File: config.mk
export PLATFORM = asap7
export DESIGN_NAME = operand_select_pipe
export DESIGN_NICKNAME = d
export VERILOG_FILES = /design/src/rtl/operand_select_pipe.sv
export SDC_FILE = /design/constraint.sdc
export NUM_CORES = 1
export LEC_CHECK = 0
export BUFFER_PORTS_ARGS = -buffer_cell BUFx2_ASAP7_75t_R
export CORE_MARGIN = 0.75
export CORE_UTILIZATION = 45
export CORNER = TC
export DETAILED_ROUTE_END_ITERATION = 8
export GPL_TIMING_DRIVEN = 0
export PLACE_DENSITY = 0.8
export SYNTH_ARGS = -nofsm -noshare
export SYNTH_HDL_FRONTEND = slang
export SYNTH_SLANG_ARGS = --single-unit
File: constraint.sdc
# times in ps, capacitances in fF
create_clock -name clk -period 590 [get_ports clk]
set_clock_uncertainty 15 [all_clocks]
set_input_delay 59 -clock clk [delete_from_list [all_inputs] [get_ports clk]]
set_output_delay 59 -clock clk [all_outputs]
set_load 3 [all_outputs]
File: src/rtl/operand_select_pipe.sv
// Registered operand multiplexer: register file / immediate / ALU result selection feeding a
// one-stage valid/ready pipe with a 2-entry skid buffer. Optional write-back forwarding: OPSEL_FWD_EN.
module operand_select_pipe #(
    parameter int DATA_W   = 16,
    parameter int NUM_REGS = 8,
    parameter int SEL_W    = 4,
    parameter int CNT_W    = 8
) (
    input  logic                       clk,
    input  logic                       rst_n,
    input  logic                       in_valid,
    output logic                       in_ready,
    input  logic [SEL_W-1:0]           sel,
    input  logic [DATA_W-1:0]          imm,
    input  logic [NUM_REGS*DATA_W-1:0] regs,
    input  logic [DATA_W-1:0]          alu_r,
`ifdef OPSEL_FWD_EN
    input  logic                       wb_en,
    input  logic [SEL_W-1:0]           wb_addr,
    input  logic [DATA_W-1:0]          wb_data,
`endif
    output logic                       out_valid,
    input  logic                       out_ready,
    output logic [DATA_W-1:0]          out_data,
    output logic                       out_err,
    output logic [CNT_W-1:0]           err_cnt
);

    typedef enum logic [1:0] {ST_EMPTY, ST_ONE, ST_FULL} state_t;

    localparam logic [SEL_W-1:0] SEL_IMM = SEL_W'(NUM_REGS);
    localparam logic [SEL_W-1:0] SEL_ALU = SEL_W'(NUM_REGS + 1);

    state_t              state_q, state_d;
    logic [DATA_W-1:0]   main_data_q, main_data_d;
    logic                main_err_q, main_err_d;
    logic [DATA_W-1:0]   skid_data_q, skid_data_d;
    logic                skid_err_q, skid_err_d;
    logic [CNT_W-1:0]    err_cnt_q, err_cnt_d;

    logic [DATA_W-1:0]   sel_data;
    logic                sel_err;
    logic                reg_hit;
    logic                accept;
    logic                xfer;

    assign in_ready  = (state_q != ST_FULL);
    assign out_valid = (state_q != ST_EMPTY);
    assign out_data  = main_data_q;
    assign out_err   = main_err_q;
    assign err_cnt   = err_cnt_q;
    assign accept    = in_valid & in_ready;
    assign xfer      = out_valid & out_ready;

    // NOTE: every combinational output gets a default first, so no path can infer a latch.
    always_comb begin
        sel_data = '0;
        sel_err  = 1'b0;
        reg_hit  = 1'b0;
        for (int k = 0; k < NUM_REGS; k++) begin
            if (sel == SEL_W'(k)) begin
                sel_data = regs[k*DATA_W +: DATA_W];
                reg_hit  = 1'b1;
            end
        end
`ifdef OPSEL_FWD_EN
        // A write-back landing this cycle is newer than the register file read.
        if (reg_hit && wb_en && (wb_addr == sel)) begin
            sel_data = wb_data;
        end
`endif
        if (sel == SEL_IMM) begin
            sel_data = imm;
        end else if (sel == SEL_ALU) begin
            sel_data = alu_r;
        end else if (!reg_hit) begin
            sel_err = 1'b1;
        end
    end

    always_comb begin
        state_d     = state_q;
        main_data_d = main_data_q;
        main_err_d  = main_err_q;
        skid_data_d = skid_data_q;
        skid_err_d  = skid_err_q;
        err_cnt_d   = err_cnt_q;

        if (accept && sel_err && !(&err_cnt_q)) begin
            err_cnt_d = err_cnt_q + CNT_W'(1);
        end

        case (state_q)
            ST_EMPTY: begin
                if (accept) begin
                    main_data_d = sel_data;
                    main_err_d  = sel_err;
                    state_d     = ST_ONE;
                end
            end
            ST_ONE: begin
                if (accept && xfer) begin
                    main_data_d = sel_data;
                    main_err_d  = sel_err;
                end else if (accept) begin
                    skid_data_d = sel_data;
                    skid_err_d  = sel_err;
                    state_d     = ST_FULL;
                end else if (xfer) begin
                    state_d = ST_EMPTY;
                end
            end
            ST_FULL: begin
                if (xfer) begin
                    main_data_d = skid_data_q;
                    main_err_d  = skid_err_q;
                    state_d     = ST_ONE;
                end
            end
            default: state_d = ST_EMPTY;
        endcase
    end

    // NOTE: state uses non-blocking assignments so all registers update from pre-edge values.
    always_ff @(posedge clk or negedge rst_n) begin
        if (!rst_n) begin
            state_q     <= ST_EMPTY;
            main_data_q <= '0;
            main_err_q  <= 1'b0;
            skid_data_q <= '0;
            skid_err_q  <= 1'b0;
            err_cnt_q   <= '0;
        end else begin
            state_q     <= state_d;
            main_data_q <= main_data_d;
            main_err_q  <= main_err_d;
            skid_data_q <= skid_data_d;
            skid_err_q  <= skid_err_d;
            err_cnt_q   <= err_cnt_d;
        end
    end

endmodule

### Word-level counts from Yosys, hierarchy flattened

Index checks and enable logic that the tools add are counted.

| cells by class | value |
|---|---|
| equality and inequality tests | 17 |
| add/sub/neg operators | 1 |
| bitwise gates (word level) | 3 |
| mux-type cells | 35 |
| reductions and logical operators | 12 |

Operator list:

| cell | count |
|---|---|
| 16-bit 2-to-1 mux | 13 |
| 16-bit case mux with 3 select lines | 1 |
| 4-bit by 3-bit equality test with 1-bit output, second input constant | 4 |
| 1-bit 2-to-1 mux | 14 |
| 2-bit 2-to-1 mux | 5 |
| 2-bit inequality test, second input constant | 5 |
| 8-bit by 1-bit adder with 8-bit output, second input constant | 1 |
| 4-bit by 2-bit equality test with 1-bit output, second input constant | 2 |
| 4-bit equality test, second input constant | 2 |
| 4-bit AND reduction | 2 |
| 8-bit AND reduction | 1 |
| 2-bit case mux with 3 select lines | 1 |
| 4-bit by 1-bit equality test with 1-bit output, second input constant | 1 |
| 4-bit zero test | 1 |
| 1-bit logical AND | 3 |
| 3-bit inequality test, second input constant | 1 |
| 1-bit case mux with 3 select lines | 1 |
| 3-bit AND reduction | 1 |
| 3-bit nonzero test | 1 |
| 1-bit bitwise AND | 2 |
| 2-bit by 1-bit equality test with 1-bit output, second input constant | 1 |
| 2-bit equality test, second input constant | 1 |
| 2-bit zero test | 1 |
| 2-bit nonzero test | 1 |
| other kinds (2) | 2 |

| storage, ports and cells | value |
|---|---|
| register bits | 44 |
| input bits | 168 |
| word-level logic and storage cells | 74 |
| output and inout bits | 27 |

### Logic depth before layout (Yosys ltp)

Gate-level depths: netlist of run 1.

| logic depth | value |
|---|---|
| word-level depth | 14 |
| depth in mapped cells | 8 |

### Worst setup path after synthesis of run 1

No wires, ideal clock.

| timing path | value |
|---|---|
| kind | register to register |
| from | register state_q[1] |
| to | register main_err_q (netlist: out_err) |
| cell stages (with the launch flop) | 7 |
| path slack | 298.5 ps |
| library setup time | 23.8 ps |
| path buffers | 2 |
| arrival time | 252.7 ps |
| data required time | 551.2 ps |
| clock period less this slack | 291.5 ps |
| path through | DFFASRHQNx1 > OA211x2 > BUFx6f > AO21x2 > BUFx6f > OA211x2 > AOI21x1 |

| between the ends | value |
|---|---|
| cells in the longest elaborated chain, start to end | 5 |

RTL lines:

| what | RTL line | text |
|---|---|---|
| start, declared | 34 | `state_t state_q, state_d;` |
| start signal, assigned | 134 | `state_q <= state_d;` |
| 2-bit inequality test / 2-bit nonzero test (equally long branches) | 47, 48 |  |
| 1-bit bitwise AND, on equally long branches | 52, 53 |  |
| 1-bit logical AND | 102 | `if (accept && xfer) begin` |
| 2-bit inequality test (no source line) | - |  |
| 4-bit AND reduction (no source line) | - |  |
| end signal, assigned | 136 | `main_err_q <= main_err_d;` |
| end, declared | 36 | `logic main_err_q, main_err_d;` |

Parallel ways exist; a longest one is shown, timed or not.
A chain may end at the register's enable or synchronous reset.

### Worst setup path in the final report of run 1

| timing path | value |
|---|---|
| from | register state_q[1] |
| to | output port in_ready |

| between the ends | value |
|---|---|
| cells in the longest elaborated chain, start to end | 1 |

RTL lines:

| what | RTL line | text |
|---|---|---|
| 2-bit inequality test | 47 | `assign in_ready = (state_q != ST_FULL);` |
| end, declared | 12 | `output logic in_ready,` |

No other way between the ends.

==> run_results.csv, run 1 <==
group,metric,value,unit
outcome,run_status,"finished, final reports clean",
power,leakagePower,56.38,nW
power,power.net_switching,0.0001485,W
route,num_vias,5550,
worst_setup_path,cp-start-kind,"flip-flop",
power,share_clk_of_total_power,12.8,%
route,detailroute.wirelength.m4,249,um
floorplan,coreArea,123.7,um^2
logic_synthesis,avgSynthCellArea,0.1260,um^2
floorplan,ios,195,
route,remaining_drc_errors,0,
floorplan,fp.dieW,12.70,um
floorplan,fp.dieArea,161.3,um^2
power,pwr-share-seq,38.8,%
logic_synthesis,synth_top_area_cell,"DFFASRHQNx1_ASAP7_75t_R",
route,first_iter_violations,121,
finish,post_route_cells_drive_above_1_share,52.53,%
place,port_buffer_count,192,
logic_synthesis,synth.top_cell.area_share,29.54,%
grt,number_of_global_route_vias_before_repair,5477,
timing,fin_max_slew_vios,0,
cts,clock_buffers_created_by_tritoncts,5,
floorplan,core.rowCount,41,
logic_synthesis,yosysSeqAreaShare,29.54,%
timing,final.setup.tns,0,ps
cts,cts_num_sinks,44,
cts,cts.htree.levels,2,
worst_setup_path,worstSetupEndpoint,"in_ready",
logic_synthesis,synthesis.instances,448,
worst_setup_path,ff2ff_setup_slack,270,ps
timing,period_needed,361.0,ps
power,fin_total_pwr,0.0004094,W
logic_synthesis,synth_cell_types,40,
finish,most_frequent_cells_in_the_layout,"BUFx2_ASAP7_75t_R, AND2x2_ASAP7_75t_R, AO21x1_ASAP7_75t_R",
route,routedLengthm2,547,um
power,netSwitchingFraction,36.26,%
grt,grt_pass1_wl,2610,um
logic_synthesis,synth_warnings,1,
logic_synthesis,postSynthRegisterBits,44,
logic_synthesis,yosys-top-cells-area,"DFFASRHQNx1_ASAP7_75t_R, AND2x2_ASAP7_75t_R, AO21x1_ASAP7_75t_R",
route,dr_wl_m3,805,um
worst_setup_path,r2r_cells,5,
worst_setup_path,critPathKind,"reg -> out",
cts,clkTransAtPathRegs,23,ps
worst_setup_path,cp.required,516,ps
finish,final_core_utilization,61.09,%
grt,grt_start_max_net_pins,45,
cts,tritoncts_clock_tree,"built",
power,power.internal,0.0002609,W
timing,fmax,2770,MHz
cts,postCtsResizedCells,0,
place,detailedPlacementHpwl,1406,um
run,maxCapViolations,0,
finish,mostFrequentLayoutCell,"BUFx2_ASAP7_75t_R",
timing,setup_viol,0,
timing,grt_setup_unrepaired,"false",
timing,final_hold_viol_count,0,
floorplan,start_util,45.63,%
worst_setup_path,endpoint_kind,"primary output",
timing,timing_worst_slew_pin_value,208.4,ps
cts,clock_path_buffers,2,
finish,area.growth.synth_to_final,33.88,%
route,routedWlPerCell,2.159,um
power,power_frac_comb,48.4,%
worst_setup_path,arrival,287,ps
route,totalWireLength,1669,um
grt,grt.overflow.total,0,
finish,insertedDiodeCount,0,
worst_hold_path,hold_crit_class,"in -> reg",
worst_setup_path,rr_startpoint,"state_q[1]",
worst_setup_path,critical_path.max_fanout,10,
finish,nets,858,
cts,clkLatencyLatePin,56,ps
worst_setup_path,cp-startpoint,"state_q[1]",
place,place.gp.congestion,0.5868,
cts,cts_hold_buf,0,
finish,filler_cell_count,662,
floorplan,die_y,12.70,um
power,power_per_cell_area,5416,nW/um^2
cts,cts_root_buffer,"BUFx4_ASAP7_75t_R",
power,worst_ir_drop_vdd,4.182,mV
grt,grt_use_total,12.42,%
timing,fin_crit_sh,61.18,%
worst_hold_path,hold_start,"out_ready",
worst_setup_path,crit-reg2reg-capture,"out_data[4]",
timing,slew_headroom,34.86,%
cts,cts_post_setup_buffers_inserted,0,
route,final_antenna_net_count,0,
route,number_of_iterations_in_the_first_detailed_routing_pass,5,
route,routed_via_density,7.180,
logic_synthesis,netlist_area,56.47,um^2
[Yosys cell counts, drive strengths merged]
cell type / n
NAND3: 2
AO211: 2
OA31: 1
AND2: 57
NOR2: 9
XNOR2: 6
DFFASRHQN: 44
AO22: 8
BUF: 32
AO33: 2
OA211: 10
OR5: 1
AO221: 9
OR4: 10
AOI22: 2
OA21: 32
AOI221: 4
NAND2: 19
INV: 40
OA222: 1
OAI21: 3
OAI22: 3
AND3: 33
OR2: 6
AND4: 20
TIEHI: 1
AOI211: 2
AO222: 7
AO32: 11
AOI21: 20
OR3: 4
AO21: 46
AND5: 1
[power groups by stage]
| stage | Sequential (W) | Clock, W | Combinational (W) |
|---|---|---|---|
| global route | 0.000162 | 0.0000554 | 0.000207 |
| finish | 0.000159 | 0.0000524 | 0.000198 |
| detailed placement | 0.000162 | 0 | 0.000198 |
| floorplan | 0.000158 | 0 | 0.000142 |
| global placement | 0.000161 | 0 | 0.000195 |
| CTS | 0.000159 | 0.0000530 | 0.000198 |
[worst min path at each step]
stage                  endpoint  slack, ps  depth (start not counted)
CTS                  state_q[1]          3                          2
global placement    out_data[1]         43                          1
finish               state_q[1]          4                          2
global route         state_q[1]          2                          2
detailed placement  out_data[1]         42                          1
floorplan            err_cnt[0]         23                          0
[state kept, by name, indices dropped and copies added (netlist names)]
signal,cells
err_cnt,8
out_err,1
out_data,16
state_q,2
skid_data_q,16
skid_err_q,1
[cells by family (layout without fill, tap and decap cells)]
family	count (synthesis)	after routing	share of synthesized area, %
flip-flops	44	44	29.54
AO/OA/AOI/OAI	163	163	33.82
buffers and inverters	72	272	8.521
other	1	44	0.07746
XOR/XNOR	6	6	1.704
AND/OR/NAND/NOR	162	162	26.34
[per-layer routing]
layer | global-route usage, % | vias up | part of all wire (%)
M1 | - | 2084 | -
M2 | 26.42 | 2823 | 33
M3 | 25.68 | 548 | 48
M4 | 5.449 | 95 | 15
M5 | 3.053 | 0 | 4.0
M6 | 0 | 0 | 0
M7 | 0 | - | 0
[area by class of cell]
class | instances | area, um^2 | area share (%)
inverter | 40 | 1.793 | 2.372
clock buffer | 7 | 0.7873 | 1.041
multi-input combinational | 331 | 34.93 | 46.21
tap | 82 | 2.391 | 3.163
sequential | 44 | 16.68 | 22.06
buffer | 32 | 3.018 | 3.992
timing repair buffer | 192 | 14.00 | 18.51
clock inverter | 1 | 0.07290 | 0.09643
tie | 44 | 1.925 | 2.546
[critical path, cell delays in order (launching register included)]
cell                     delay, ps
DFFASRHQNx1_ASAP7_75t_R         84
INVx1_ASAP7_75t_R               33
AND2x2_ASAP7_75t_R              26
BUFx2_ASAP7_75t_R               33
INVx2_ASAP7_75t_R               22
BUFx2_ASAP7_75t_R               30
[metrics by stage]
step / instance area (um^2) / hold WS, ps / setup slack, ps / cells
finish: 75.60 / 4.142 / 229.0 / 773
global route: 75.60 / 2.353 / 221.7 / 773
detailed placement: 74.74 / 42.40 / 263.5 / 765
global placement: 74.74 / 42.50 / 269.0 / 765
CTS: 75.60 / 3.038 / 231.5 / 773
floorplan: 58.35 / 22.84 / 298.5 / 491
Power figures use the tool's default switching activity.
==> run 2: changes to the inputs <==
--- a/config.mk
+++ b/config.mk
@@ -11,7 +11,7 @@
 export CORNER = TC
 export DETAILED_ROUTE_END_ITERATION = 8
 export GPL_TIMING_DRIVEN = 0
-export PLACE_DENSITY = 0.8
+export PLACE_DENSITY = 0.83
 export SYNTH_ARGS = -nofsm -noshare
 export SYNTH_HDL_FRONTEND = slang
 export SYNTH_SLANG_ARGS = --single-unit
==> constraint.sdc (replaced) <==
# times in ps, capacitances in fF
create_clock -name clk -period 300 [get_ports clk]
set_clock_uncertainty 15 [all_clocks]
set_input_delay 30 -clock clk [delete_from_list [all_inputs] [get_ports clk]]
set_output_delay 30 -clock clk [all_outputs]
set_load 3 [all_outputs]
==> run_results.csv, run 2 (synthesis gave the netlist of run 1 again) <==
group,metric,value,unit
timing,fin_max_slew_vios,0,
finish,most_frequent_cells_in_the_layout,"BUFx2_ASAP7_75t_R, AND2x2_ASAP7_75t_R, AO21x1_ASAP7_75t_R",
floorplan,core.rowCount,41,
finish,finish.instance_area,76.33,um^2
timing,fmax,3429,MHz
power,worst_ir_drop_vdd,7.599,mV
grt,grt_start_max_net_pins,45,
grt,gr-usage-m3,27.67,%
floorplan,die_y,12.70,um
route,num_vias,5583,
place,place.gp.congestion,0.6020,
power,power_frac_comb,49.0,%
timing,final_hold_viol_count,0,
floorplan,coreArea,123.7,um^2
cts,clkTransAtPathRegs,25,ps
finish,insertedDiodeCount,0,
worst_setup_path,critPathKind,"reg -> reg",
route,remaining_drc_errors,0,
finish,mostFrequentLayoutCell,"BUFx2_ASAP7_75t_R",
grt,gr-usage-m2,26.04,%
place,port_buffer_count,192,
floorplan,start_util,45.63,%
finish,nets,867,
worst_setup_path,cp-start-kind,"flip-flop",
cts,cts_root_buffer,"BUFx4_ASAP7_75t_R",
power,leakagePower,57.30,nW
power,netSwitchingFraction,37.23,%
worst_setup_path,cp.required,328,ps
route,final_antenna_net_count,0,
place,detailedPlacementHpwl,1414,um
timing,fin_crit_sh,97.22,%
grt,grt_use_total,12.82,%
floorplan,fp.dieW,12.70,um
worst_setup_path,endpoint_kind,"flip-flop",
cts,cts.htree.levels,2,
timing,setup_viol,0,
finish,post_route_cells_drive_above_1_share,53.29,%
cts,tritoncts_clock_tree,"built",
grt,grt-busiest-layer,"M3",
timing,grt_setup_unrepaired,"false",
grt,grt.overflow.total,0,
route,routedWlPerCell,2.187,um
cts,clock_path_buffers,2,
grt,grtUsagem4,5.646,%
power,pwr-share-seq,38.7,%
power,share_clk_of_total_power,12.2,%
timing,hold-worst-slack,3.005,ps
power,power.internal,0.0005063,W
power,power.net_switching,0.0003004,W
power,power_per_cell_area,10570,nW/um^2
grt,grt_pass1_wl,2708,um
place,dpl-instance-area,74.74,um^2
route,number_of_iterations_in_the_first_detailed_routing_pass,4,
route,first_iter_violations,137,
worst_setup_path,critical_path.max_fanout,6,
finish,area.growth.synth_to_final,35.17,%
floorplan,ios,195,
timing,timing_worst_slew_pin_value,194.6,ps
worst_hold_path,hold_crit_class,"in -> reg",
route,totalWireLength,1710,um
floorplan,fp.dieArea,161.3,um^2
timing,slew_headroom,39.19,%
worst_setup_path,arrival,320,ps
timing,period_needed,291.7,ps
run,maxCapViolations,0,
grt,number_of_global_route_vias_before_repair,5639,
route,routed_via_density,7.139,
cts,clkLatencyLatePin,58,ps
outcome,run_status,"finished, final reports clean",
cts,cts_num_sinks,44,
cts,clock_buffers_created_by_tritoncts,5,
finish,filler_cell_count,679,
run 2: routing by layer:
| layer | vias up | wire length (um) |
|---|---|---|
| M7 | - | 0 |
| M6 | 0 | 0 |
| M5 | 0 | 65 |
| M4 | 100 | 259 |
| M3 | 533 | 848 |
| M2 | 2848 | 536 |
| M1 | 2102 | - |
run 2: worst max-delay path, stage by stage (launching register included):
cell	delay, ps
DFFASRHQNx1_ASAP7_75t_R	78
OA211x2_ASAP7_75t_R	65
AO21x2_ASAP7_75t_R	38
BUFx6f_ASAP7_75t_R	20
AND3x1_ASAP7_75t_R	18
AOI21x1_ASAP7_75t_R	12
OA31x2_ASAP7_75t_R	29
run 2: power groups by stage:
stage / sequential (W) / combinational (W) / clock (W)
floorplan: 0.000311 / 0.000280 / 0
global placement: 0.000317 / 0.000383 / 0
detailed placement: 0.000319 / 0.000388 / 0
CTS: 0.000313 / 0.000395 / 0.0000992
global route: 0.000317 / 0.000414 / 0.000104
finish: 0.000313 / 0.000396 / 0.0000986
run 2: final timing paths:
check | from | to | slack, ps | cells after the start
setup / recovery | state_q[1] | out_data[13] | 8 | 6
hold / removal | in_valid | state_q[1] | 3 | 4
setup reg to reg | state_q[1] | out_data[13] | 8 | 6
hold reg to reg | out_data[1] | out_data[1] | 40 | 1
max in group asynchronous | rst_n | skid_data_q[12] | 225 | 2
min in group asynchronous | rst_n | err_cnt[7] | 4 | 2
run 2: layout make-up:
class                   instances  area (um^2)  share of cell area [%]
inverters                      40        1.808                   2.369
clock buffers                   6       0.5832                  0.7641
multi-input cells             331        34.99                   45.85
repair buffers                203        14.96                   19.60
flip-flops and latches         44        16.68                   21.85
well taps                      82        2.391                   3.133
tie cells                      44        1.925                   2.521
plain buffers                  30        2.799                   3.668
clock inverters                 2       0.1895                  0.2483
run 2: repair_timing:
action / 4_1_cts / 5_1_grt
pin swaps: 1 / 1
endpoints found under the hold margin: 46 / 0
setup buffers: 4 / 3
hold buffers: 4 / 0
endpoints found under the setup margin: 10 / 4
resized for setup: 2 / 0
run 2: stage by stage:
stage          total power [W]  cells  setup TNS (ps)  setup WS, ps  util, %
2_1_floorplan        0.0005903    491               0         8.520        -
3_3_place_gp         0.0006999    765          -35.88        -10.08    60.40
3_5_place_dp         0.0007066    765          -67.49        -13.61    60.40
4_1_cts              0.0008069    780               0         3.856    61.59
5_1_grt              0.0008345    782               0         2.466    61.68
6_report             0.0008068    782               0         8.343    61.68
